Note: the PDK is modified. The flow below ran on ASAP7 with modified .lib files, in which the cells' delays, pin capacitances and power were randomly rescaled. The results are therefore not those of the original ASAP7. The other PDK files (.lef, .gds, wire RC) are unchanged.

===== config.mk =====
export PLATFORM = asap7
export DESIGN_NAME = gen_ready_param_flat
export DESIGN_NICKNAME = d
export VERILOG_FILES = /design/src/rtl/gen_ready_if.sv /design/src/rtl/gen_ready_param.sv /design/src/flat_wrapper.sv
export SDC_FILE = /design/constraint.sdc
export NUM_CORES = 1
export LEC_CHECK = 0
export ABC_AREA = 1
export BUFFER_PORTS_ARGS = -buffer_cell BUFx2_ASAP7_75t_R
export CAP_MARGIN = 40
export CORE_ASPECT_RATIO = 1.1
export CORE_MARGIN = 1
export CORE_UTILIZATION = 30
export CORNER = WC
export CTS_BUF_LIST = BUFx8_ASAP7_75t_R
export CTS_CLUSTER_SIZE = 28
export DETAILED_ROUTE_END_ITERATION = 16
export GPL_TIMING_DRIVEN = 0
export PLACE_DENSITY = 0.53
export SETUP_SLACK_MARGIN = 50.0
export SLEW_MARGIN = 15
export SYNTH_ARGS = -nofsm -noshare
export SYNTH_HDL_FRONTEND = slang
export SYNTH_SLANG_ARGS = --single-unit
export WC_NLDM_LIB_FILES = /design/modified/asap7sc7p5t_AO_RVT_SS_nldm_211120.lib /design/modified/asap7sc7p5t_INVBUF_RVT_SS_nldm_220122.lib /design/modified/asap7sc7p5t_OA_RVT_SS_nldm_211120.lib /design/modified/asap7sc7p5t_SIMPLE_RVT_SS_nldm_211120.lib /design/modified/asap7sc7p5t_SEQ_RVT_SS_nldm_220123.lib

===== constraint.sdc =====
# times in ps, capacitances in fF
create_clock -name SYS_CLK -period 650 [get_ports SYS_CLK]
set_clock_uncertainty 5 [all_clocks]
set_input_delay 97.5 -clock SYS_CLK [delete_from_list [all_inputs] [get_ports SYS_CLK]]
set_output_delay 97.5 -clock SYS_CLK [all_outputs]
set_load 1 [all_outputs]

===== src/rtl/gen_ready_if.sv =====
// Handshake and control bundle for gen_ready_param. The master side drives the
// frame/row strobes and the valid/ready inputs; the slave side is the pacing block.
interface gen_ready_if #(
  parameter int PIC_W = 6
);
  // Every valid/ready pair transfers exactly on a cycle where both are high at
  // the rising edge; valid and ready are independent and may rise in either order.
  logic             wr_sop;
  logic             wr_hsync;
  logic [PIC_W-1:0] pic_size;
  logic             padding;
  logic [3:0]       mode;
  logic             genraddr_end;
  logic             fifo_empty;
  logic             sram2reg_valid;
  logic             sram2reg_ready;
  logic             wr_valid;
  logic             wr_ready;
  logic             reg2opu_valid;
  logic             reg2opu_ready;
  logic             prime_row1;
  logic             busy;
  logic             frame_done;
  logic             overrun_err;

  modport master (
    output wr_sop, wr_hsync, pic_size, padding, mode, genraddr_end, fifo_empty,
           sram2reg_valid, wr_valid, reg2opu_ready,
    input  sram2reg_ready, wr_ready, reg2opu_valid, prime_row1, busy,
           frame_done, overrun_err
  );

  modport slave (
    input  wr_sop, wr_hsync, pic_size, padding, mode, genraddr_end, fifo_empty,
           sram2reg_valid, wr_valid, reg2opu_ready,
    output sram2reg_ready, wr_ready, reg2opu_valid, prime_row1, busy,
           frame_done, overrun_err
  );
endinterface


===== src/rtl/gen_ready_param.sv =====
// Paces input-buffer writes against SRAM-to-register bank transfers, in a
// row-banked conv mode or a beat-counted dense mode.
module gen_ready_param #(
  parameter int PIC_W         = 6,
  parameter int PRIME_ROWS    = 4,
  parameter int ROWS_PER_BANK = 2,
  parameter int CNT_W         = 16,
  parameter int BEAT_SHIFT    = 3
) (
  input  logic       SYS_CLK,
  input  logic       SYS_RST,
  gen_ready_if.slave bus,
  output logic [2:0] dbg_state,
  output logic [7:0] dbg_row_cnt,
  output logic       dbg_gen_done
);

  typedef enum logic [2:0] {
    IDLE      = 3'd0,
    FILL      = 3'd1,
    WAIT_XFER = 3'd2,
    FLUSH     = 3'd3,
    DENSE     = 3'd4
  } state_t;

  localparam int          ROW_CMP_W  = ((PIC_W > 8) ? PIC_W : 8) + 1;
  localparam logic [7:0]  PRIME_LAST = 8'(PRIME_ROWS - 1);
  localparam logic [7:0]  BANK_MASK  = 8'(ROWS_PER_BANK - 1);

  state_t           state_q, state_d;
  logic [7:0]       row_cnt_q, row_cnt_d;
  logic [CNT_W-1:0] beat_cnt_q, beat_cnt_d;
  logic [PIC_W-1:0] pic_size_q, pic_size_d;
  logic             padding_q, padding_d;
  logic             gen_done_q, gen_done_d;
  logic             bank_done_q, bank_done_d;
  logic             overrun_q, overrun_d;
  logic             s2r_ready_q, s2r_ready_d;
  logic             wr_ready_q, wr_ready_d;
  logic             r2o_valid_q, r2o_valid_d;
  logic             frame_done_q, frame_done_d;

  logic                 s2r_hs, wr_hs, boundary, prime_ev, last_row;
  logic [ROW_CMP_W-1:0] last_tgt;
  logic [CNT_W-1:0]     beat_tgt;
  logic [7:0]           row_off;
  logic                 unused_mode;

  // mode[3] is captured by the DENSE/FILL choice at frame start; no other bit matters.
  assign unused_mode = ^bus.mode[2:0];

  assign s2r_hs   = bus.sram2reg_valid & s2r_ready_q;
  assign wr_hs    = bus.wr_valid & wr_ready_q;
  assign row_off  = row_cnt_q - PRIME_LAST;
  assign boundary = bus.wr_hsync & (row_cnt_q >= PRIME_LAST) & ((row_off & BANK_MASK) == 8'd0);
  assign prime_ev = boundary & (row_cnt_q == PRIME_LAST) & (state_q == FILL);
  assign last_tgt = ROW_CMP_W'(pic_size_q) + ROW_CMP_W'(padding_q);
  assign last_row = (ROW_CMP_W'(row_cnt_q) == last_tgt);
  assign beat_tgt = CNT_W'(pic_size_q) << BEAT_SHIFT;

  always_comb begin
    state_d      = state_q;
    row_cnt_d    = row_cnt_q;
    beat_cnt_d   = beat_cnt_q;
    pic_size_d   = pic_size_q;
    padding_d    = padding_q;
    gen_done_d   = gen_done_q;
    bank_done_d  = bank_done_q;
    overrun_d    = overrun_q;
    s2r_ready_d  = s2r_ready_q;
    wr_ready_d   = wr_ready_q;
    r2o_valid_d  = r2o_valid_q;
    frame_done_d = 1'b0;

    // Output-side valid runs on its own, independent of the frame state.
    if (r2o_valid_q && bus.reg2opu_ready) r2o_valid_d = 1'b0;
    else if (!bus.fifo_empty)             r2o_valid_d = 1'b1;

    if (bus.wr_sop) begin
      pic_size_d  = bus.pic_size;
      padding_d   = bus.padding;
      row_cnt_d   = 8'(bus.padding);
      beat_cnt_d  = '0;
      gen_done_d  = 1'b0;
      bank_done_d = 1'b0;
      overrun_d   = 1'b0;
      s2r_ready_d = 1'b0;
      wr_ready_d  = 1'b1;
      state_d     = bus.mode[3] ? DENSE : FILL;
    end else begin
      // A genraddr_end coinciding with a handshake belongs to the next bank.
      if (s2r_hs) gen_done_d = 1'b0;
      if (bus.genraddr_end && (state_q == FILL || state_q == WAIT_XFER || state_q == FLUSH))
        gen_done_d = 1'b1;

      case (state_q)
        FILL: begin
          if (bus.wr_hsync) row_cnt_d = row_cnt_q + 8'd1;
          if (last_row || boundary) begin
            state_d     = last_row ? FLUSH : WAIT_XFER;
            wr_ready_d  = 1'b0;
            bank_done_d = 1'b1;
          end
        end
        WAIT_XFER: begin
          if (bus.wr_hsync) begin
            row_cnt_d = row_cnt_q + 8'd1;
            overrun_d = 1'b1;
          end
          if (s2r_hs) begin
            wr_ready_d  = 1'b1;
            bank_done_d = 1'b0;
            state_d     = FILL;
          end
        end
        FLUSH: begin
          if (s2r_hs) begin
            state_d      = IDLE;
            frame_done_d = 1'b1;
          end
        end
        DENSE: begin
          if (wr_ready_q && (beat_cnt_q == beat_tgt)) begin
            wr_ready_d  = 1'b0;
            s2r_ready_d = 1'b1;
            beat_cnt_d  = '0;
          end else if (wr_hs) begin
            beat_cnt_d = beat_cnt_q + CNT_W'(1);
          end
          if (s2r_hs) begin
            state_d      = IDLE;
            frame_done_d = 1'b1;
          end
        end
        IDLE:    ;
        default: state_d = IDLE;
      endcase

      if (bus.fifo_empty && (prime_ev ||
          ((state_q == WAIT_XFER || state_q == FLUSH) && bank_done_q && gen_done_q)))
        s2r_ready_d = 1'b1;
      if (s2r_hs) s2r_ready_d = 1'b0;
    end
  end

  always_ff @(posedge SYS_CLK) begin
    if (SYS_RST) begin
      state_q      <= IDLE;
      row_cnt_q    <= '0;
      beat_cnt_q   <= '0;
      pic_size_q   <= '0;
      padding_q    <= 1'b0;
      gen_done_q   <= 1'b0;
      bank_done_q  <= 1'b0;
      overrun_q    <= 1'b0;
      s2r_ready_q  <= 1'b0;
      wr_ready_q   <= 1'b0;
      r2o_valid_q  <= 1'b0;
      frame_done_q <= 1'b0;
    end else begin
      state_q      <= state_d;
      row_cnt_q    <= row_cnt_d;
      beat_cnt_q   <= beat_cnt_d;
      pic_size_q   <= pic_size_d;
      padding_q    <= padding_d;
      gen_done_q   <= gen_done_d;
      bank_done_q  <= bank_done_d;
      overrun_q    <= overrun_d;
      s2r_ready_q  <= s2r_ready_d;
      wr_ready_q   <= wr_ready_d;
      r2o_valid_q  <= r2o_valid_d;
      frame_done_q <= frame_done_d;
    end
  end

  assign bus.sram2reg_ready = s2r_ready_q;
  assign bus.wr_ready       = wr_ready_q;
  assign bus.reg2opu_valid  = r2o_valid_q;
  assign bus.prime_row1     = bus.wr_hsync & (row_cnt_q == 8'd1);
  assign bus.busy           = (state_q != IDLE);
  assign bus.frame_done     = frame_done_q;
  assign bus.overrun_err    = overrun_q;

  assign dbg_state    = state_q;
  assign dbg_row_cnt  = row_cnt_q;
  assign dbg_gen_done = gen_done_q;

endmodule


===== src/flat_wrapper.sv =====
// flat-port wrapper written by rule: the top's interface ports become plain ports
module gen_ready_param_flat 
#(
  parameter int PIC_W         = 6,
  parameter int PRIME_ROWS    = 4,
  parameter int ROWS_PER_BANK = 2,
  parameter int CNT_W         = 16,
  parameter int BEAT_SHIFT    = 3
)
  (SYS_CLK, SYS_RST, dbg_state, dbg_row_cnt, dbg_gen_done, bus_wr_sop, bus_wr_hsync, bus_pic_size, bus_padding, bus_mode, bus_genraddr_end, bus_fifo_empty, bus_sram2reg_valid, bus_wr_valid, bus_reg2opu_ready, bus_sram2reg_ready, bus_wr_ready, bus_reg2opu_valid, bus_prime_row1, bus_busy, bus_frame_done, bus_overrun_err);
  gen_ready_if #(.PIC_W(PIC_W)) bus_i ();
  input  logic SYS_CLK;
  input  logic SYS_RST;
  output logic [2:0] dbg_state;
  output logic [7:0] dbg_row_cnt;
  output logic dbg_gen_done;
  input wire logic [$bits(bus_i.wr_sop)-1:0] bus_wr_sop;
  input wire logic [$bits(bus_i.wr_hsync)-1:0] bus_wr_hsync;
  input wire logic [$bits(bus_i.pic_size)-1:0] bus_pic_size;
  input wire logic [$bits(bus_i.padding)-1:0] bus_padding;
  input wire logic [$bits(bus_i.mode)-1:0] bus_mode;
  input wire logic [$bits(bus_i.genraddr_end)-1:0] bus_genraddr_end;
  input wire logic [$bits(bus_i.fifo_empty)-1:0] bus_fifo_empty;
  input wire logic [$bits(bus_i.sram2reg_valid)-1:0] bus_sram2reg_valid;
  input wire logic [$bits(bus_i.wr_valid)-1:0] bus_wr_valid;
  input wire logic [$bits(bus_i.reg2opu_ready)-1:0] bus_reg2opu_ready;
  output wire logic [$bits(bus_i.sram2reg_ready)-1:0] bus_sram2reg_ready;
  output wire logic [$bits(bus_i.wr_ready)-1:0] bus_wr_ready;
  output wire logic [$bits(bus_i.reg2opu_valid)-1:0] bus_reg2opu_valid;
  output wire logic [$bits(bus_i.prime_row1)-1:0] bus_prime_row1;
  output wire logic [$bits(bus_i.busy)-1:0] bus_busy;
  output wire logic [$bits(bus_i.frame_done)-1:0] bus_frame_done;
  output wire logic [$bits(bus_i.overrun_err)-1:0] bus_overrun_err;
  assign bus_i.wr_sop = bus_wr_sop;
  assign bus_i.wr_hsync = bus_wr_hsync;
  assign bus_i.pic_size = bus_pic_size;
  assign bus_i.padding = bus_padding;
  assign bus_i.mode = bus_mode;
  assign bus_i.genraddr_end = bus_genraddr_end;
  assign bus_i.fifo_empty = bus_fifo_empty;
  assign bus_i.sram2reg_valid = bus_sram2reg_valid;
  assign bus_i.wr_valid = bus_wr_valid;
  assign bus_i.reg2opu_ready = bus_reg2opu_ready;
  assign bus_sram2reg_ready = bus_i.sram2reg_ready;
  assign bus_wr_ready = bus_i.wr_ready;
  assign bus_reg2opu_valid = bus_i.reg2opu_valid;
  assign bus_prime_row1 = bus_i.prime_row1;
  assign bus_busy = bus_i.busy;
  assign bus_frame_done = bus_i.frame_done;
  assign bus_overrun_err = bus_i.overrun_err;
  gen_ready_param #(.PIC_W(PIC_W), .PRIME_ROWS(PRIME_ROWS), .ROWS_PER_BANK(ROWS_PER_BANK), .CNT_W(CNT_W), .BEAT_SHIFT(BEAT_SHIFT)) u_core (.SYS_CLK(SYS_CLK), .SYS_RST(SYS_RST), .bus(bus_i), .dbg_state(dbg_state), .dbg_row_cnt(dbg_row_cnt), .dbg_gen_done(dbg_gen_done));
endmodule

===== asap7_excerpts/config.mk =====
# Some lines of asap7/config.mk
# The design's config.mk overrides what is set with ?=.
export DONT_USE_CELLS          = *x1p*_ASAP7* *xp*_ASAP7*
export DONT_USE_CELLS          += SDF* ICG*
export IO_PLACER_H             ?= M4
export IO_PLACER_V             ?= M5
export PLACE_DENSITY ?= 0.60
export MIN_ROUTING_LAYER       ?= M2
export MIN_CLK_ROUTING_LAYER   ?= M4
export MAX_ROUTING_LAYER       ?= M7

===== asap7_excerpts/tech.lef =====
# Some lines of asap7/lef/asap7_tech_1x_201209.lef
LAYER M2
  TYPE ROUTING ;
  DIRECTION HORIZONTAL ;
  WIDTH 0.018 ;
  PITCH 0.045 0.036 ;
END M2
LAYER M3
  TYPE ROUTING ;
  DIRECTION VERTICAL ;
  PITCH 0.036 ;
  WIDTH 0.018 ;
END M3
LAYER M4
  TYPE ROUTING ;
  DIRECTION HORIZONTAL ;
  PITCH 0.048 ;
  WIDTH 0.024 ;
END M4
LAYER M5
  TYPE ROUTING ;
  DIRECTION VERTICAL ;
  PITCH 0.048 ;
  WIDTH 0.024 ;
END M5
LAYER M6
  TYPE ROUTING ;
  DIRECTION HORIZONTAL ;
  PITCH 0.064 ;
  WIDTH 0.032 ;
END M6
LAYER M7
  TYPE ROUTING ;
  DIRECTION VERTICAL ;
  PITCH 0.064 ;
  WIDTH 0.032 ;
  TYPE ROUTING ;
  DIRECTION VERTICAL ;
END M7
# Some lines of asap7/lef/asap7sc7p5t_28_R_1x_220121a.lef
SITE asap7sc7p5t
  CLASS CORE ;
  SIZE 0.054 BY 0.270 ;
END asap7sc7p5t

===== asap7_excerpts/setRC.tcl =====
# Some lines of asap7/setRC.tcl
# Resistance in kohm and capacitance in fF, per um of wire. Final timing uses extracted values instead.
set_layer_rc -layer M2 -resistance 4.62311E-02 -capacitance 1.84542E-01
set_layer_rc -layer M3 -resistance 3.63251E-02 -capacitance 1.53955E-01
set_layer_rc -layer M4 -resistance 2.03083E-02 -capacitance 1.89434E-01
set_layer_rc -layer M5 -resistance 1.93005E-02 -capacitance 1.71593E-01
set_layer_rc -layer M6 -resistance 1.18619E-02 -capacitance 1.76146E-01
set_layer_rc -layer M7 -resistance 1.25311E-02 -capacitance 1.47030E-01
set_wire_rc -signal -resistance 3.23151E-02 -capacitance 1.73323E-01
set_wire_rc -clock -resistance 5.13971E-02 -capacitance 1.44549E-01

===== asap7_excerpts/modified/cells.lib =====
/* modified .lib: these are not the original PDK's values */
/* Excerpt of the modified library that the flow read. It holds, for a selection of cell families,
   the type with the most total area after synthesis (run 1). It also covers part of the worst setup
   path after layout (run 1). Some of that path's arcs have their delay table, with only the index
   points near the path's slews and loads. The other tables are samples, cut to their first index
   points. All files have the units and conditions of the first. Other cells, attributes and tables
   are omitted. */
/* /design/modified/asap7sc7p5t_AO_RVT_SS_nldm_211120.lib (modified) */
library (asap7sc7p5t_AO_RVT_SS_nldm_211120) {
  delay_model : table_lookup;
  capacitive_load_unit (1,ff);
  leakage_power_unit : "1pW";
  time_unit : "1ps";
  voltage_unit : "1V";
  nom_voltage : 0.63;
  lu_table_template (delay_template_7x7_x1) {
    variable_1 : input_net_transition;
    variable_2 : total_output_net_capacitance;
  }
  power_lut_template (power_template_7x7_x1) {
    variable_1 : input_transition_time;
    variable_2 : total_output_net_capacitance;
  }
  cell (AOI21x1_ASAP7_75t_R) {
    area : 0.11664;
    leakage_power () {
      value : 2821.68;
    }
    pin (Y) {
      direction : output;
      function : "(!A1 * !B) + (!A2 * !B)";
      timing () {
        related_pin : "A2";
        timing_sense : negative_unate;
        timing_type : combinational;
        cell_fall (delay_template_7x7_x1) {
          index_1 ("40, 80");
          index_2 ("0.72, 1.44, 2.88, 5.76, 11.52");
          values ( \
            "15.8436, 19.1598, 25.205, 36.0027, 57.2106", \
            "20.7577, 25.0135, 32.2765, 44.6954, 66.4782" \
          );
        }
      }
      internal_power () {
        related_pin : "B";
        when : "(!A1 * !A2)";
        rise_power (power_template_7x7_x1) {
          index_1 ("5, 10, 20");
          index_2 ("0.36, 0.72");
          values ( \
            "0.311011, 0.314819", \
            "0.305651, 0.30767", \
            "0.299465, 0.301453" \
          );
        }
      }
    }
    pin (A1) {
      direction : input;
      capacitance : 1.25593;
    }
    pin (A2) {
      direction : input;
      capacitance : 1.08013;
    }
    pin (B) {
      direction : input;
      capacitance : 1.30095;
    }
  }
}
/* /design/modified/asap7sc7p5t_INVBUF_RVT_SS_nldm_220122.lib (modified) */
library (asap7sc7p5t_INVBUF_RVT_SS_nldm_211120) {
  lu_table_template (delay_template_7x7_x1) {
    variable_1 : input_net_transition;
    variable_2 : total_output_net_capacitance;
  }
  cell (BUFx2_ASAP7_75t_R) {
    area : 0.0729;
    leakage_power () {
      value : 4280.99;
    }
    pin (Y) {
      direction : output;
      function : "A";
      timing () {
        related_pin : "A";
        timing_sense : positive_unate;
        timing_type : combinational;
        cell_rise (delay_template_7x7_x1) {
          index_1 ("5, 10, 20");
          index_2 ("1.44, 2.88, 5.76");
          values ( \
            "24.163, 29.4078, 38.9717", \
            "26.0412, 31.3093, 40.7749", \
            "29.598, 34.8187, 44.3915" \
          );
        }
      }
    }
    pin (A) {
      direction : input;
      capacitance : 0.471045;
    }
  }
  cell (INVx1_ASAP7_75t_R) {
    area : 0.04374;
    leakage_power () {
      value : 841.518;
    }
    pin (Y) {
      direction : output;
      function : "!A";
      timing () {
        related_pin : "A";
        timing_sense : negative_unate;
        timing_type : combinational;
        cell_fall (delay_template_7x7_x1) {
          index_1 ("20, 40, 80, 160");
          index_2 ("0.72, 1.44");
          values ( \
            "16.9181, 21.9243", \
            "22.8129, 29.8875", \
            "30.7652, 40.9637", \
            "41.6321, 55.7146" \
          );
        }
      }
    }
    pin (A) {
      direction : input;
      capacitance : 0.71767;
    }
  }
}
/* /design/modified/asap7sc7p5t_OA_RVT_SS_nldm_211120.lib (modified) */
library (asap7sc7p5t_OA_RVT_SS_nldm_211120) {
  lu_table_template (delay_template_7x7_x1) {
    variable_1 : input_net_transition;
    variable_2 : total_output_net_capacitance;
  }
  cell (OA21x2_ASAP7_75t_R) {
    area : 0.10206;
    leakage_power () {
      value : 5640.24;
    }
    pin (Y) {
      direction : output;
      function : "(A1 * B) + (A2 * B)";
      timing () {
        related_pin : "A1";
        timing_sense : positive_unate;
        timing_type : combinational;
        cell_rise (delay_template_7x7_x1) {
          index_1 ("5, 10");
          index_2 ("1.44, 2.88, 5.76");
          values ( \
            "44.0881, 52.5593, 67.3448", \
            "46.3235, 54.8064, 69.5967" \
          );
        }
      }
    }
    pin (A1) {
      direction : input;
      capacitance : 0.441184;
    }
    pin (A2) {
      direction : input;
      capacitance : 0.466915;
    }
    pin (B) {
      direction : input;
      capacitance : 0.457183;
    }
  }
}
/* /design/modified/asap7sc7p5t_SIMPLE_RVT_SS_nldm_211120.lib (modified) */
library (asap7sc7p5t_SIMPLE_RVT_SS_nldm_211120) {
  lu_table_template (delay_template_7x7_x1) {
    variable_1 : input_net_transition;
    variable_2 : total_output_net_capacitance;
  }
  power_lut_template (power_template_7x7_x1) {
    variable_1 : input_transition_time;
    variable_2 : total_output_net_capacitance;
  }
  cell (AND3x1_ASAP7_75t_R) {
    area : 0.08748;
    leakage_power () {
      value : 3844.89;
    }
    pin (Y) {
      direction : output;
      function : "(A * B * C)";
      timing () {
        related_pin : "A";
        timing_sense : positive_unate;
        timing_type : combinational;
        cell_rise (delay_template_7x7_x1) {
          index_1 ("5, 10");
          index_2 ("0.72, 1.44, 2.88");
          values ( \
            "48.5445, 57.3755, 72.6959", \
            "50.3769, 59.1558, 74.52" \
          );
        }
      }
    }
    pin (A) {
      direction : input;
      capacitance : 0.680348;
    }
    pin (B) {
      direction : input;
      capacitance : 0.633805;
    }
    pin (C) {
      direction : input;
      capacitance : 0.632825;
    }
  }
  cell (NAND2x1_ASAP7_75t_R) {
    area : 0.08748;
    leakage_power () {
      value : 1183.08;
    }
    pin (Y) {
      direction : output;
      function : "(!A) + (!B)";
      internal_power () {
        related_pin : "B";
        rise_power (power_template_7x7_x1) {
          index_1 ("5, 10");
          index_2 ("0.72, 1.44, 2.88");
          values ( \
            "0.204381, 0.210774, 0.215424", \
            "0.195987, 0.203991, 0.209535" \
          );
        }
      }
    }
    pin (A) {
      direction : input;
      capacitance : 0.934148;
    }
    pin (B) {
      direction : input;
      capacitance : 0.933688;
    }
  }
  cell (NAND3x1_ASAP7_75t_R) {
    area : 0.16038;
    pin (Y) {
      direction : output;
      function : "(!A) + (!B) + (!C)";
      timing () {
        related_pin : "A";
        timing_sense : negative_unate;
        timing_type : combinational;
        cell_rise (delay_template_7x7_x1) {
          index_1 ("10, 20, 40, 80, 160");
          index_2 ("0.72, 1.44, 2.88, 5.76, 11.52");
          values ( \
            "15.0717, 19.8603, 29.1605, 46.8755, 82.2657", \
            "18.3777, 23.0668, 32.295, 50.22, 85.3749", \
            "24.1968, 29.8062, 39.0405, 57.2534, 92.4958", \
            "32.2469, 39.863, 52.1294, 71.0181, 105.715", \
            "43.8456, 53.9039, 70.7402, 96.5741, 135.063" \
          );
        }
      }
    }
    pin (A) {
      direction : input;
      capacitance : 1.21735;
    }
    pin (B) {
      direction : input;
      capacitance : 1.18282;
    }
    pin (C) {
      direction : input;
      capacitance : 1.13047;
    }
  }
  cell (NOR2x1_ASAP7_75t_R) {
    area : 0.08748;
    leakage_power () {
      value : 2380.45;
    }
    pin (Y) {
      direction : output;
      function : "(!A * !B)";
      timing () {
        related_pin : "B";
        timing_sense : negative_unate;
        timing_type : combinational;
        cell_fall (delay_template_7x7_x1) {
          index_1 ("80, 160");
          index_2 ("2.88, 5.76");
          values ( \
            "72.3447, 98.9048", \
            "100.075, 136.755" \
          );
        }
      }
    }
    pin (A) {
      direction : input;
      capacitance : 0.911999;
    }
    pin (B) {
      direction : input;
      capacitance : 0.926984;
    }
  }
  cell (OR3x1_ASAP7_75t_R) {
    area : 0.08748;
    leakage_power () {
      value : 1394.02;
    }
    pin (Y) {
      direction : output;
      function : "(A) + (B) + (C)";
      timing () {
        related_pin : "A";
        timing_sense : positive_unate;
        timing_type : combinational;
        cell_rise (delay_template_7x7_x1) {
          index_1 ("5, 10");
          index_2 ("0.72, 1.44, 2.88");
          values ( \
            "20.9834, 26.2992, 36.4855", \
            "22.8856, 28.2276, 38.4618" \
          );
        }
      }
    }
    pin (A) {
      direction : input;
      capacitance : 0.538195;
    }
    pin (B) {
      direction : input;
      capacitance : 0.500685;
    }
    pin (C) {
      direction : input;
      capacitance : 0.501196;
    }
  }
  cell (XNOR2x2_ASAP7_75t_R) {
    area : 0.16038;
    leakage_power () {
      value : 4132.75;
    }
    pin (Y) {
      direction : output;
      function : "(A * B) + (!A * !B)";
      timing () {
        related_pin : "A";
        timing_sense : positive_unate;
        timing_type : combinational;
        when : "B";
        cell_rise (delay_template_7x7_x1) {
          index_1 ("5, 10");
          index_2 ("1.44, 2.88");
          values ( \
            "44.1495, 52.2973", \
            "45.9817, 54.1324" \
          );
        }
      }
    }
    pin (A) {
      direction : input;
      capacitance : 1.03752;
    }
    pin (B) {
      direction : input;
      capacitance : 0.98761;
    }
  }
}
/* /design/modified/asap7sc7p5t_SEQ_RVT_SS_nldm_220123.lib (modified) */
library (asap7sc7p5t_SEQ_RVT_SS_nldm_220123) {
  lu_table_template (delay_template_7x7) {
    variable_1 : input_net_transition;
    variable_2 : total_output_net_capacitance;
  }
  power_lut_template (passive_power_template_7x1) {
    variable_1 : input_transition_time;
  }
  cell (DFFHQNx1_ASAP7_75t_R) {
    area : 0.2916;
    leakage_power () {
      value : 5320.53;
    }
    pin (QN) {
      direction : output;
      function : "IQN";
      timing () {
        related_pin : "CLK";
        timing_sense : non_unate;
        timing_type : rising_edge;
        cell_rise (delay_template_7x7) {
          index_1 ("20, 40, 80");
          index_2 ("2.88, 5.76");
          values ( \
            "116.266, 142.238", \
            "124.627, 150.595", \
            "137.374, 163.344" \
          );
        }
      }
    }
    pin (CLK) {
      direction : input;
      capacitance : 0.522566;
      internal_power () {
        when : "(!D * !QN)";
        fall_power (passive_power_template_7x1) {
          index_1 ("5, 10");
          values ( \
            "0.577667, 0.574975" \
          );
        }
      }
    }
    pin (D) {
      direction : input;
      capacitance : 0.613929;
    }
    ff (IQN,IQNN) {
      clocked_on : "CLK";
      next_state : "!D";
    }
  }
}

# results with the modified .lib
# ---- Word-level counts from Yosys, hierarchy flattened
# Index checks and enable logic that the tools add are counted.
dict set report op_classes {
  addsub 4
  order_cmp 1
  eq_ne 15
  muxes 25
  n_bitwise 8
  n_reduce_logical 36
}
# cell n
set ops {}
lappend ops {{16-bit two-way mux} 2}
lappend ops {{16-bit by 1-bit adder with 16-bit output, second input constant} 1}
lappend ops {{16-bit by 9-bit == test with 1-bit output} 1}
lappend ops {{1-bit two-way mux} 15}
lappend ops {{3-bit two-way mux} 5}
lappend ops {{2-bit nonzero test} 7}
lappend ops {{3-bit case mux with 4 select lines} 1}
lappend ops {{2-bit AND reduction} 5}
lappend ops {{8-bit by 1-bit adder with 8-bit output, second input constant} 1}
lappend ops {{8-bit by 1-bit == test with 1-bit output, second input constant} 1}
lappend ops {{8-bit by 2-bit == test with 1-bit output, second input constant} 1}
lappend ops {{8-bit by 7-bit == test with 1-bit output} 1}
lappend ops {{8-bit by 2-bit >= comparator with 1-bit output, second input constant} 1}
lappend ops {{8-bit logical NOT} 1}
lappend ops {{4-bit AND reduction} 2}
lappend ops {{2-bit OR reduction} 4}
lappend ops {{6-bit by 1-bit adder with 7-bit output} 1}
lappend ops {{1-bit AND} 7}
lappend ops {{3-bit by 2-bit == test with 1-bit output, second input constant} 2}
lappend ops {{1-bit logical AND} 6}
lappend ops {{3-bit by 2-bit inequality test with 1-bit output, second input constant} 2}
lappend ops {{3-bit OR reduction} 2}
lappend ops {{1-bit logical OR} 5}
lappend ops {{2-bit inequality test, second input constant} 2}
lappend ops {{13 further kinds} 13}
dict set report totals {
  register_bits 41
  inputBits 20
  out_inout_bits 19
  elab_cells 102
}

# ---- Depth between registers and ports, before layout
# Gate-level depths: netlist (run 1).
dict set report logic_depth {
  ltp_word 9
  mapped_depth 13
  mapped_depth_nobuf 12
}

# ---- Worst setup path before layout (run 1)
# Ideal clock, no wire load.
dict set report synth_timing {
  kind {reg-to-reg}
  startpoint {register u_core.pic_size_q[0]}
  endpoint {register u_core.state_q[0] (netlist: u_core.dbg_state[0])}
  setup_time_ps 36.9
  t_arrival_ps 487.4
  setup_slack_ps 120.7
  stages_incl_launch_ff 11
  path_buffers 0
  cell_sequence {DFFHQNx1 NOR2x1 NAND3x1 INVx1 NAND3x1 AOI21x1 NAND3x1 AOI21x1 AOI21x1 NAND2x1 AOI21x1}
}
dict set report synth_via {
  elab_chain_cells 6
  elab_cells_between_ends 9
  cone_classes {add/sub: 1; eq/ne: 2; mux: 4; reduce/logical: 2}
}
# item line
set synth_rtl {}
lappend synth_rtl {{from (decl)} gen_ready_param.sv:33} ;# logic [PIC_W-1:0] pic_size_q, pic_size_d;
lappend synth_rtl {{from (signal assigned)} gen_ready_param.sv:164} ;# pic_size_q <= pic_size_d;
lappend synth_rtl {{6-bit by 1-bit adder with 7-bit output *} gen_ready_param.sv:57} ;# assign last_tgt = ROW_CMP_W'(pic_size_q) + ROW_CMP_W'(padding_q);
lappend synth_rtl {{8-bit by 7-bit == test with 1-bit output *} gen_ready_param.sv:58} ;# assign last_row = (ROW_CMP_W'(row_cnt_q) == last_tgt);
lappend synth_rtl {{1-bit two-way mux} gen_ready_param.sv:100} ;# state_d = last_row ? FLUSH : WAIT_XFER;
lappend synth_rtl {{3-bit two-way mux} gen_ready_param.sv:99} ;# if (last_row || boundary) begin
lappend synth_rtl {{3-bit case mux with 4 select lines} gen_ready_param.sv:96} ;# case (state_q)
lappend synth_rtl {{3-bit two-way mux} gen_ready_param.sv:79} ;# if (bus.wr_sop) begin
lappend synth_rtl {{to (signal assigned)} gen_ready_param.sv:161} ;# state_q <= state_d;
lappend synth_rtl {{to (decl)} gen_ready_param.sv:30} ;# state_t state_q, state_d;
# Every way passes the cells marked *; elsewhere a longest branch is shown, timed or not. The select of a mux whose other input is x is not followed.
# A chain may end at the register's enable or synchronous reset.

# ---- Worst setup path in the final report (run 1)
# Ends and elaborated chain as after synthesis.

# ---- Cells and area after synthesis (run 1), for the excerpt's cell types
# cell n area_um2
set synth_cells_by_type {}
lappend synth_cells_by_type {DFFHQNx1 41 11.956}
lappend synth_cells_by_type {NAND2x1 59 5.161}
lappend synth_cells_by_type {AOI21x1 29 3.383}
lappend synth_cells_by_type {INVx1 60 2.624}
lappend synth_cells_by_type {NAND3x1 15 2.406}
lappend synth_cells_by_type {NOR2x1 21 1.837}
lappend synth_cells_by_type {OA21x2 17 1.735}
lappend synth_cells_by_type {OR3x1 8 0.700}
lappend synth_cells_by_type {AND3x1 6 0.525}
lappend synth_cells_by_type {XNOR2x2 3 0.481}
lappend synth_cells_by_type {BUFx2 5 0.364}
lappend synth_cells_by_type {{other types (29)} 112 13.516}
lappend synth_cells_by_type {total 376 44.688}

# ---- Worst setup path after layout (run 1), arc by arc
# Extracted parasitics: loads include the wires, and delays are computed at the effective capacitance, not at the whole load.
dict set report layout_path_start {
  kind {reg-to-reg}
  launch_clock_arrival_ps 69.3
}
# cell pins edges input_wire_delay_ps input_slew_ps fanout load_cap_fF arc_delay_ps
set layout_path_arcs {}
lappend layout_path_arcs {DFFHQNx1 {CLK to QN} {rise to rise} 0.0 26.6 4 4.64 134.6}
lappend layout_path_arcs {NOR2x1 {B to Y} {rise to fall} 0.6 104.8 4 4.50 97.4}
lappend layout_path_arcs {NAND3x1 {A to Y} {fall to rise} 0.4 110.8 4 3.44 63.3}
lappend layout_path_arcs {INVx1 {A to Y} {rise to fall} 0.4 74.8 1 1.27 37.2}
lappend layout_path_arcs {NAND3x1 {A to Y} {fall to rise} 0.1 39.1 1 1.15 27.2}
lappend layout_path_arcs {AOI21x1 {A2 to Y} {rise to fall} 0.1 43.1 2 2.60 24.5}
lappend layout_path_arcs {NAND3x1 {C to Y} {fall to rise} 0.2 38.5 2 2.12 39.9}
lappend layout_path_arcs {AOI21x1 {A2 to Y} {rise to fall} 0.2 48.6 6 6.26 39.5}
lappend layout_path_arcs {AOI21x1 {A2 to Y} {fall to rise} 0.5 59.6 3 2.96 36.1}
lappend layout_path_arcs {NAND2x1 {B to Y} {rise to fall} 0.2 51.5 1 1.40 23.0}
lappend layout_path_arcs {AOI21x1 {A1 to Y} {fall to rise} 0.1 25.6 1 0.76 16.4}
dict set report layout_capture {
  t_arrival_ps 611.2
  t_required_ps 689.4
  setup_slack_ps 78.3
}

# results with the modified .lib
==> reports/metrics.cfg, run 1 <==
[final_layout]
antenna_cells = 0
multi_input_area_um2 = 27.9
regArea_um2 = 12.0
final_util_pct = 34.6
fin_cells = 512
nFillCells = 755
drive_gt1_share_pct = 27.5
nets = 437
syn2layout_area_growth_pct = 14.0

[synth]
ys_seq_elements = 41
synthesis.nets = 396
synth_cell_types = 40
synthCells = 376
syn_area_per_cell_um2 = 0.119
ys_seq_area_share_pct = 26.8
synth_area_um2 = 44.7
yosysWarnings = 1

[routing]
drt_iter0_drc = 55
routed_via_density = 6.07
drc = 0
dr.pass1.iters = 3
wl_per_cell_um = 1.72
drt-total-wl_um = 879
ant_nets = 0
num_vias = 3107

[place]
gp_congestion = 0.541
port_buffers = 34
dp.final_hpwl_um = 718
dp.cells = 504
place_ws_ps = 79.4

[clock_network]
clockBufferDepth = 2
clk_pin_slew_worst_paths_ps = 27
ctsResizeCount = 0
cts_tree = done
cts_root_buf = BUFx8
h-tree-depth = 2
cts-buffers-inserted = 5
postCtsSetupBuffers = 0
clkSinkCount = 41
clk_latency_ps = 70

[floorplan]
core_um2 = 147
num_rows = 47
die_w_um = 13.6
die_h_um = 14.8
ioPinCount = 39
die_area_um2 = 202
start_util_pct = 30.3

[setup_path]
cp_slowest_cell = DFFHQNx1
max_stage_delay_ps = 135
criticalPathCategory = flop to flop
cp-end-kind = flop
r2r_setup_slack_ps = 78
path_cells = NOR2x1, NAND3x1, INVx1, NAND3x1, AOI21x1, NAND3x1, AOI21x1, AOI21x1, NAND2x1, AOI21x1
cpMostUsedCell = AOI21x1
start_kind = flop
worst_ep_arrival_time_ps = 611
path_max_fanout = 6
worst-endpoint-required_ps = 689

[timing]
post-route-worst-setup-slack_ps = 78.3
hold_slack_ps = 49.2
max_slew_margin_pct = 33.8
finalSetupTns_ps = 0
final_hold_viol_count = 0
grt_setup_unrepaired = yes
tightest_slew_ps = 212
min_period_ps = 572
final_max_slew_viol_count = 0
setup_viol = 0
fin_crit_sh_pct = 88.0
fmax_mhz = 1750

[power]
p_leak_nw = 974
cellPowerDensity_nw_per_um2 = 3150
peakVddDrop_uv = 1210

[global_routing]
overflow = 0
grtUsageTotal_pct = 5.75
grt_start_max_net_pins = 13
grt_pass1_vias = 3028
grt_pass1_wl_um = 1440

[run]
maxCapViolCount = 0

[min_path]
hold_class = input port to flop

[run_status]
status = completed

## critical path, delay by kind of cell, from the launching register on
family	cells	cell delay (ps)
AND/OR/NAND/NOR	5	251
flip-flops	1	135
AO/OA/AOI/OAI	4	116
buffers and inverters	1	37
## state kept, by name (all words and copies together), names as in the netlist
register,cells
u_core.bus.overrun_err,1
u_core.dbg_state,3
u_core.bank_done_q,1
u_core.pic_size_q,6
u_core.padding_q,1
u_core.bus.frame_done,1
u_core.bus.sram2reg_ready,1
u_core.bus.wr_ready,1
u_core.bus.reg2opu_valid,1
u_core.beat_cnt_q,16
u_core.dbg_row_cnt,8
u_core.dbg_gen_done,1
## cell usage after synthesis, drive strengths merged
master / number / area share [%]
AND2: 3 / 0.72
AND3: 6 / 1.2
AND4: 1 / 0.23
AO21: 39 / 7.7
AO22: 3 / 0.88
AO31: 6 / 3.1
AO32: 1 / 0.26
AOI21: 29 / 7.6
AOI211: 5 / 2.0
AOI22: 6 / 2.0
AOI221: 1 / 0.46
BUF: 11 / 2.4
DFFHQN: 41 / 27
INV: 76 / 8.4
NAND2: 61 / 12
NAND3: 20 / 8.6
NOR2: 26 / 5.7
NOR3: 1 / 0.36
OA21: 17 / 3.9
OAI21: 2 / 0.52
OR2: 3 / 0.59
OR3: 9 / 1.8
OR4: 4 / 0.91
XNOR2: 4 / 1.5
XOR2: 1 / 0.36
## final timing paths
path | from | endpoint | cells past startpoint
hold / removal | bus_reg2opu_ready | u_core.bus.reg2opu_valid$_SDFFE_PP0N_ | 3
hold reg to reg | u_core.bank_done_q$_SDFFE_PP0P_ | u_core.bank_done_q$_SDFFE_PP0P_ | 2
setup / recovery | u_core.pic_size_q[0]$_SDFFE_PP0P_ | u_core.dbg_state[0]$_SDFFE_PP0P_ | 10
setup reg to reg | u_core.pic_size_q[0]$_SDFFE_PP0P_ | u_core.dbg_state[0]$_SDFFE_PP0P_ | 10
## placed cells by master, fill, tap and decap left out, types with 3 or more instances in the layout
cell	count
AND3x1	6
AO22x1	3
AOI21x1	29
NAND3x2	5
DFFHQNx1	41
BUFx2	39
BUFx8	5
AO31x2	6
NOR2x2	5
NAND3x1	15
XNOR2x2	3
INVx1	61
NOR2x1	21
NAND2x1	59
OR2x2	3
OR3x1	8
AO21x1	38
INVx3	5
AOI22x1	6
AOI211x1	5
INVx2	10
OA21x2	17
OR4x1	4
## stage by stage
step / power (mW) / area [um2]
6_report: 0.161 / 50.9
5_1_grt: 0.165 / 50.9
4_1_cts: 0.162 / 50.9
3_5_place_dp: 0.110 / 49.9
3_3_place_gp: 0.110 / 49.9
2_1_floorplan: 0.105 / 44.7
## kinds of logic after synthesis
logic type / share of synthesized area [%]
and+or+nand+nor: 32.4
AOI/OAI and AO/OA: 28.3
buffers and inverters: 10.8
DFF: 26.8
xor gates and xnor gates: 1.83
## report_power, final
part / switching, mW / leakage [nW] / internal [mW]
logic: 0.0142 / 754 / 0.0135
clock network: 0.0232 / 39.6 / 0.0300
registers: 0.00156 / 180 / 0.0771
## repair_timing
action,4_1_cts,5_1_grt
endpoints found under the hold margin,0,0
setup endpoints to repair,0,1
hold buffers,0,0
## cell type report
type | count | area share (%)
Multi-Input combinational cell | 248 | 54.8
Sequential cell | 41 | 23.5
Inverter | 76 | 7.36
Tap cell | 94 | 5.38
Timing Repair Buffer | 34 | 4.87
Buffer | 11 | 2.09
Clock buffer | 5 | 1.72
Clock inverter | 3 | 0.315
## per-layer routing
| metal | global-route usage (%) | wire length [um] | up-vias |
|---|---|---|---|
| M1 | - | - | 1295 |
| M2 | 11.8 | 355 | 1699 |
| M3 | 12.3 | 456 | 84 |
| M4 | 1.77 | 38 | 29 |
| M5 | 1.89 | 28 | 0 |
| M6 | 0 | 0 | 0 |
| M7 | 0 | 0 | - |
Power figures use the tool's default switching activity.
==> inputs of run 2 (changes only) <==
--- a/config.mk
+++ b/config.mk
@@ -5,7 +5,7 @@
 export SDC_FILE = /design/constraint.sdc
 export NUM_CORES = 1
 export LEC_CHECK = 0
-export ABC_AREA = 1
+export ABC_AREA = 0
 export BUFFER_PORTS_ARGS = -buffer_cell BUFx2_ASAP7_75t_R
 export CAP_MARGIN = 40
 export CORE_ASPECT_RATIO = 1.1
@@ -16,7 +16,7 @@
 export CTS_CLUSTER_SIZE = 28
 export DETAILED_ROUTE_END_ITERATION = 16
 export GPL_TIMING_DRIVEN = 0
-export PLACE_DENSITY = 0.53
+export PLACE_DENSITY = 0.54
 export SETUP_SLACK_MARGIN = 50.0
 export SLEW_MARGIN = 15
 export SYNTH_ARGS = -nofsm -noshare
# results with the modified .lib
==> run 2 against run 1 <==
  * Sequential cell count did not move
  * Via count fell by 9.9%
  * Sequential share of layout area grew 2.1 points
  * Power is 8.9% higher
  * Critical endpoint is now u_core.bank_done_q$_SDFFE_PP0P_
  * Largest cell class unchanged
==> reports/metrics.cfg, run 2 <==
[run]
maxCapViolCount = 0

[setup_path]
cpMostUsedCell = OA211x2
worst_ep_arrival_time_ps = 692
criticalPathCategory = flop to flop
crit_buf_inv = 2
max_stage_delay_ps = 105
cp-end-kind = flop
worst-endpoint-required_ps = 712
path_cells = BUFx6f, OR5x2, OA211x2, AO211x2, AND5x2, OA211x2, OA211x2, BUFx6f
path_max_fanout = 7
cp_top_family = compound AO/OA/AOI/OAI gates
cp_slowest_cell = OR5x2
start_kind = flop

[synth]
synth_area_um2 = 37.4
yosysTopAreaCell = DFFHQNx1
syn_area_per_cell_um2 = 0.125
yosys-top-cells-count = DFFHQNx1, INVx1, AND3x1, BUFx2, NAND2x1
synthTopCellsByArea = DFFHQNx1, XNOR2x2, OA211x2
synth_top_cell_area_share_pct = 32.0
synthCells = 299
ys_seq_elements = 41
yosysWarnings = 1
synth_most_common_cell = DFFHQNx1
synth_ff_type = DFFHQNx1
ys_seq_area_share_pct = 32.0
async_flop_share_pct = 0
synth_cell_types = 37
synthesis.nets = 319

[place]
port_buffers = 33
dp.final_hpwl_um = 586
gp_congestion = 0.517
place_ws_ps = -6.48

[final_layout]
largest_reg_flops = 16
regMostFlops = u_core.beat_cnt_q
final_cell_mix = BUFx2, DFFHQNx1, BUFx3
syn2layout_area_growth_pct = 25.0
drive_gt1_share_pct = 49.3
nets = 390
antenna_cells = 0
layout_commonest_cell = BUFx2

[floorplan]
core_um2 = 123
start_util_pct = 30.4
die_area_um2 = 173
ioPinCount = 39
num_rows = 43
die_w_um = 12.6
die_h_um = 13.7

[timing]
post-route-worst-setup-slack_ps = 20.0
final_hold_viol_count = 0
final_max_slew_viol_count = 0
grt_setup_unrepaired = yes
fmax_mhz = 1590
min_period_ps = 630
setup_viol = 0
tightest_slew_ps = 150
hold_slack_ps = 53.0
max_slew_margin_pct = 53.0
fin_crit_sh_pct = 96.9

[power]
p_clk_share_pct = 34.3
pwr-share-seq_pct = 45.0
netSwitchingPower_uw = 39.2
power_frac_comb_pct = 20.7
peakVddDrop_uv = 1620
cellPowerDensity_nw_per_um2 = 3740
p_leak_nw = 1250
p_int_uw = 134
netSwitchingFraction_pct = 22.4
power_uw = 175

[routing]
dr.pass1.iters = 4
num_vias = 2800
routed_via_density = 6.13
drc = 0
ant_nets = 0
wl_per_cell_um = 1.72
drt_iter0_drc = 43
drt-total-wl_um = 786

[min_path]
hold_class = input port to flop

[clock_network]
clk_latency_ps = 70
cts-buffers-inserted = 5
cts_root_buf = BUFx8
h-tree-depth = 2
clkSinkCount = 41
clk_pin_slew_worst_paths_ps = 28
cts_tree = done
clockBufferDepth = 2

[global_routing]
grtUsageTotal_pct = 5.47
grt_pass1_wl_um = 1220
grt_pass1_vias = 2576
grt_start_max_net_pins = 14
overflow = 0

[run_status]
status = completed

==> run 2: metrics by stage <==
step | area [um2] | TNS, ps | util, % | instances
5_1_grt | 46.8 | 0 | 38.1 | 457
6_report | 46.8 | 0 | 38.1 | 457
2_1_floorplan | 37.6 | 0 | - | 299
3_3_place_gp | 42.5 | -3.14 | 34.6 | 418
3_5_place_dp | 42.5 | -6.48 | 34.6 | 418
4_1_cts | 45.0 | 0 | 36.7 | 440
==> run 2: repair_timing <==
| action | in CTS | in global routing |
|---|---|---|
| resized for setup | 3 | 6 |
| endpoints found under the setup margin | 7 | 9 |
| hold buffers | 0 | 0 |
| pin swaps | 7 | 10 |
| setup buffers | 14 | 17 |
==> run 2: logic make-up after synthesis <==
group           share of synthesized area [%]
xor+xnor                                 10.4
simple gates                             29.0
buf+inv                                  11.1
flops                                    32.0
compound gates                           17.5
==> run 2: worst paths after layout <==
path,slack (ps),depth (start not counted),endpoint,start
max,20,8,u_core.bank_done_q$_SDFFE_PP0P_,u_core.pic_size_q[2]$_SDFFE_PP0P_
max reg2reg,20,8,u_core.bank_done_q$_SDFFE_PP0P_,u_core.pic_size_q[2]$_SDFFE_PP0P_
min reg2reg,128,2,u_core.beat_cnt_q[13]$_SDFFE_PP0P_,u_core.beat_cnt_q[13]$_SDFFE_PP0P_
min,53,2,u_core.dbg_state[0]$_SDFFE_PP0P_,SYS_RST
==> run 2: final cells by class <==
cell class              count  area, um2
flip-flops and latches     41       12.0
clock buffers               6       1.05
clock inverters             2      0.160
repair buffers             64       5.12
well taps                  86       2.51
plain buffers              31       2.78
fillers                   649       76.1
multi-input cells         193       21.7
inverters                  34       1.50
==> run 2: power by group through the flow <==
stage / clock network (mW) / registers, mW / logic [mW]
6_report: 0.0600 / 0.0786 / 0.0362
5_1_grt: 0.0630 / 0.0786 / 0.0376
4_1_cts: 0.0609 / 0.0786 / 0.0340
3_5_place_dp: 0 / 0.0814 / 0.0325
3_3_place_gp: 0 / 0.0814 / 0.0324
2_1_floorplan: 0 / 0.0813 / 0.0267
==> run 2: worst register-to-register path, stage by stage (launching register included) <==
cell      delay [ps]
DFFHQNx1         100
BUFx6f            39
OR5x2            105
OA211x2           89
AO211x2           39
AND5x2            70
OA211x2           73
OA211x2           77
BUFx6f            30
==> run 2: per-layer routing <==
layer | vias to the layer above | routed length [um] | GRT usage [%]
M4 | 19 | 42 | 1.34
M3 | 109 | 375 | 10.4
M1 | 1153 | - | -
M5 | 0 | 22 | 1.91
M6 | 0 | 0 | 0
M2 | 1519 | 346 | 13.1
M7 | - | 0 | 0
==> inputs of run 3 (changes only) <==
--- a/config.mk
+++ b/config.mk
@@ -12,7 +12,6 @@
 export CORE_MARGIN = 1
 export CORE_UTILIZATION = 30
 export CORNER = WC
-export CTS_BUF_LIST = BUFx8_ASAP7_75t_R
 export CTS_CLUSTER_SIZE = 28
 export DETAILED_ROUTE_END_ITERATION = 16
 export GPL_TIMING_DRIVEN = 0
# results with the modified .lib
==> run 3 against run 2 <==
  * Critical path depth did not move
  * Cell area rose by 1.4%
  * Sequential cell count is the same
  * Register-to-register slack got worse by 2 ps
  * Cell count grew 2.0%
  * Clock power decreased by 20%
  * Combinational power up 4%
  * Highest routed layer unchanged
==> reports/metrics.cfg, run 3 (synthesis gave the netlist of run 2 again) <==
[timing]
final_hold_viol_count = 0
grt_setup_unrepaired = yes
setup_viol = 0
max_slew_margin_pct = 51.2
final_max_slew_viol_count = 0
fmax_mhz = 1580
tightest_slew_ps = 156
min_period_ps = 632
fin_crit_sh_pct = 97.3

[routing]
dr.pass1.iters = 4
drt_iter0_drc = 61
drt-total-wl_um = 790
routed_via_density = 6.11
ant_nets = 0
num_vias = 2846
drc = 0
wl_per_cell_um = 1.70

[power]
netSwitchingPower_uw = 39.4
power_frac_comb_pct = 23.1
pwr-share-seq_pct = 47.7
netSwitchingFraction_pct = 24.1
cellPowerDensity_nw_per_um2 = 3450
p_clk_share_pct = 29.2
p_int_uw = 123
power_uw = 163
peakVddDrop_uv = 1180
p_leak_nw = 1290

[floorplan]
die_w_um = 12.6
ioPinCount = 39
core_um2 = 123
num_rows = 43
die_h_um = 13.7
start_util_pct = 30.4
die_area_um2 = 173

[setup_path]
crit_buf_inv = 2
cpMostUsedCell = OA211x2
max_stage_delay_ps = 107
r2r_setup_slack_ps = 18
criticalPathCategory = flop to flop
cp_slowest_cell = DFFHQNx1
worst-endpoint-required_ps = 731
cp_top_family = compound AO/OA/AOI/OAI gates
start_kind = flop
worst_ep_arrival_time_ps = 714
path_cells = BUFx6f, OR5x2, OA211x2, AO211x2, AND5x2, OA211x2, OA211x2, BUFx6f
path_max_fanout = 8
cp-end-kind = flop

[final_layout]
multi_input_area_um2 = 21.8
design_area_um2 = 47.4
syn2layout_area_growth_pct = 26.7
antenna_cells = 0
regMostFlops = u_core.beat_cnt_q
final_util_pct = 38.6
largest_reg_flops = 16
nets = 399
layout_commonest_cell = BUFx2
fin_cells = 466
regArea_um2 = 12.0
final_cell_mix = BUFx2, BUFx3, DFFHQNx1
nFillCells = 652
drive_gt1_share_pct = 50.5

[clock_network]
ctsHoldBuffers = 0
h-tree-depth = 2
cts_tree = done
clockBufferDepth = 2
clk_pin_slew_worst_paths_ps = 43
clk_latency_ps = 84
clkSinkCount = 41
cts_root_buf = BUFx4
cts-buffers-inserted = 5

[global_routing]
grtUsageTotal_pct = 5.54
overflow = 0
grt_pass1_wl_um = 1250
grt_start_max_net_pins = 14
grt_pass1_vias = 2639

[min_path]
hold_class = input port to flop

[place]
dp.final_hpwl_um = 586
dp.cells = 418
port_buffers = 33
place_area_um2 = 42.5
gp_congestion = 0.517

[run_status]
status = completed

[run]
maxCapViolCount = 0

run 3: final timing paths:
kind | start | endpoint | cells past startpoint
worst max-delay path | u_core.pic_size_q[1]$_SDFFE_PP0P_ | u_core.bank_done_q$_SDFFE_PP0P_ | 8
worst min register to register | u_core.beat_cnt_q[13]$_SDFFE_PP0P_ | u_core.beat_cnt_q[13]$_SDFFE_PP0P_ | 2
worst min-delay path | SYS_RST | u_core.dbg_state[0]$_SDFFE_PP0P_ | 2
worst max register to register | u_core.pic_size_q[1]$_SDFFE_PP0P_ | u_core.bank_done_q$_SDFFE_PP0P_ | 8
run 3: what timing repair did:
action / CTS / global route
resized for setup: 4 / 4
hold endpoints to repair: 0 / 0
pin swaps: 7 / 21
endpoints found under the setup margin: 8 / 10
setup buffers: 21 / 19
run 3: cell type report:
| type | count | area share (%) |
|---|---|---|
| buffer | 31 | 5.81 |
| sequential | 41 | 25.2 |
| clock inverter | 2 | 0.338 |
| tap | 86 | 5.29 |
| inverter | 34 | 3.14 |
| timing repair buffer | 73 | 12.7 |
| multi-input combinational | 193 | 46.0 |
| clock buffer | 6 | 1.51 |
run 3: metal layers:
| metal | vias up | wire, um | GRT usage [%] |
|---|---|---|---|
| M1 | 1171 | - | - |
| M2 | 1535 | 358 | 13.0 |
| M3 | 118 | 372 | 10.7 |
| M4 | 22 | 38 | 1.41 |
| M5 | 0 | 21 | 1.84 |
| M6 | 0 | 0 | 0 |
| M7 | - | 0 | 0 |
run 3: power groups by stage:
| stage | Sequential, mW | Combinational (mW) | Clock, mW |
|---|---|---|---|
| after floorplan | 0.0813 | 0.0267 | 0 |
| after global placement | 0.0814 | 0.0324 | 0 |
| after detailed placement | 0.0814 | 0.0325 | 0 |
| after CTS | 0.0780 | 0.0351 | 0.0480 |
| after global routing | 0.0780 | 0.0391 | 0.0503 |
| final | 0.0780 | 0.0377 | 0.0478 |
run 3: metrics by stage:
stage | hold slack [ps] | setup WS, ps | TNS (ps)
after floorplan | 105 | 16.9 | 0
after global placement | 124 | -3.14 | -3.14
after detailed placement | 125 | -6.48 | -6.48
after CTS | 29.4 | 18.7 | 0
after global routing | 28.9 | 4.43 | 0
final | 33.1 | 17.5 | 0
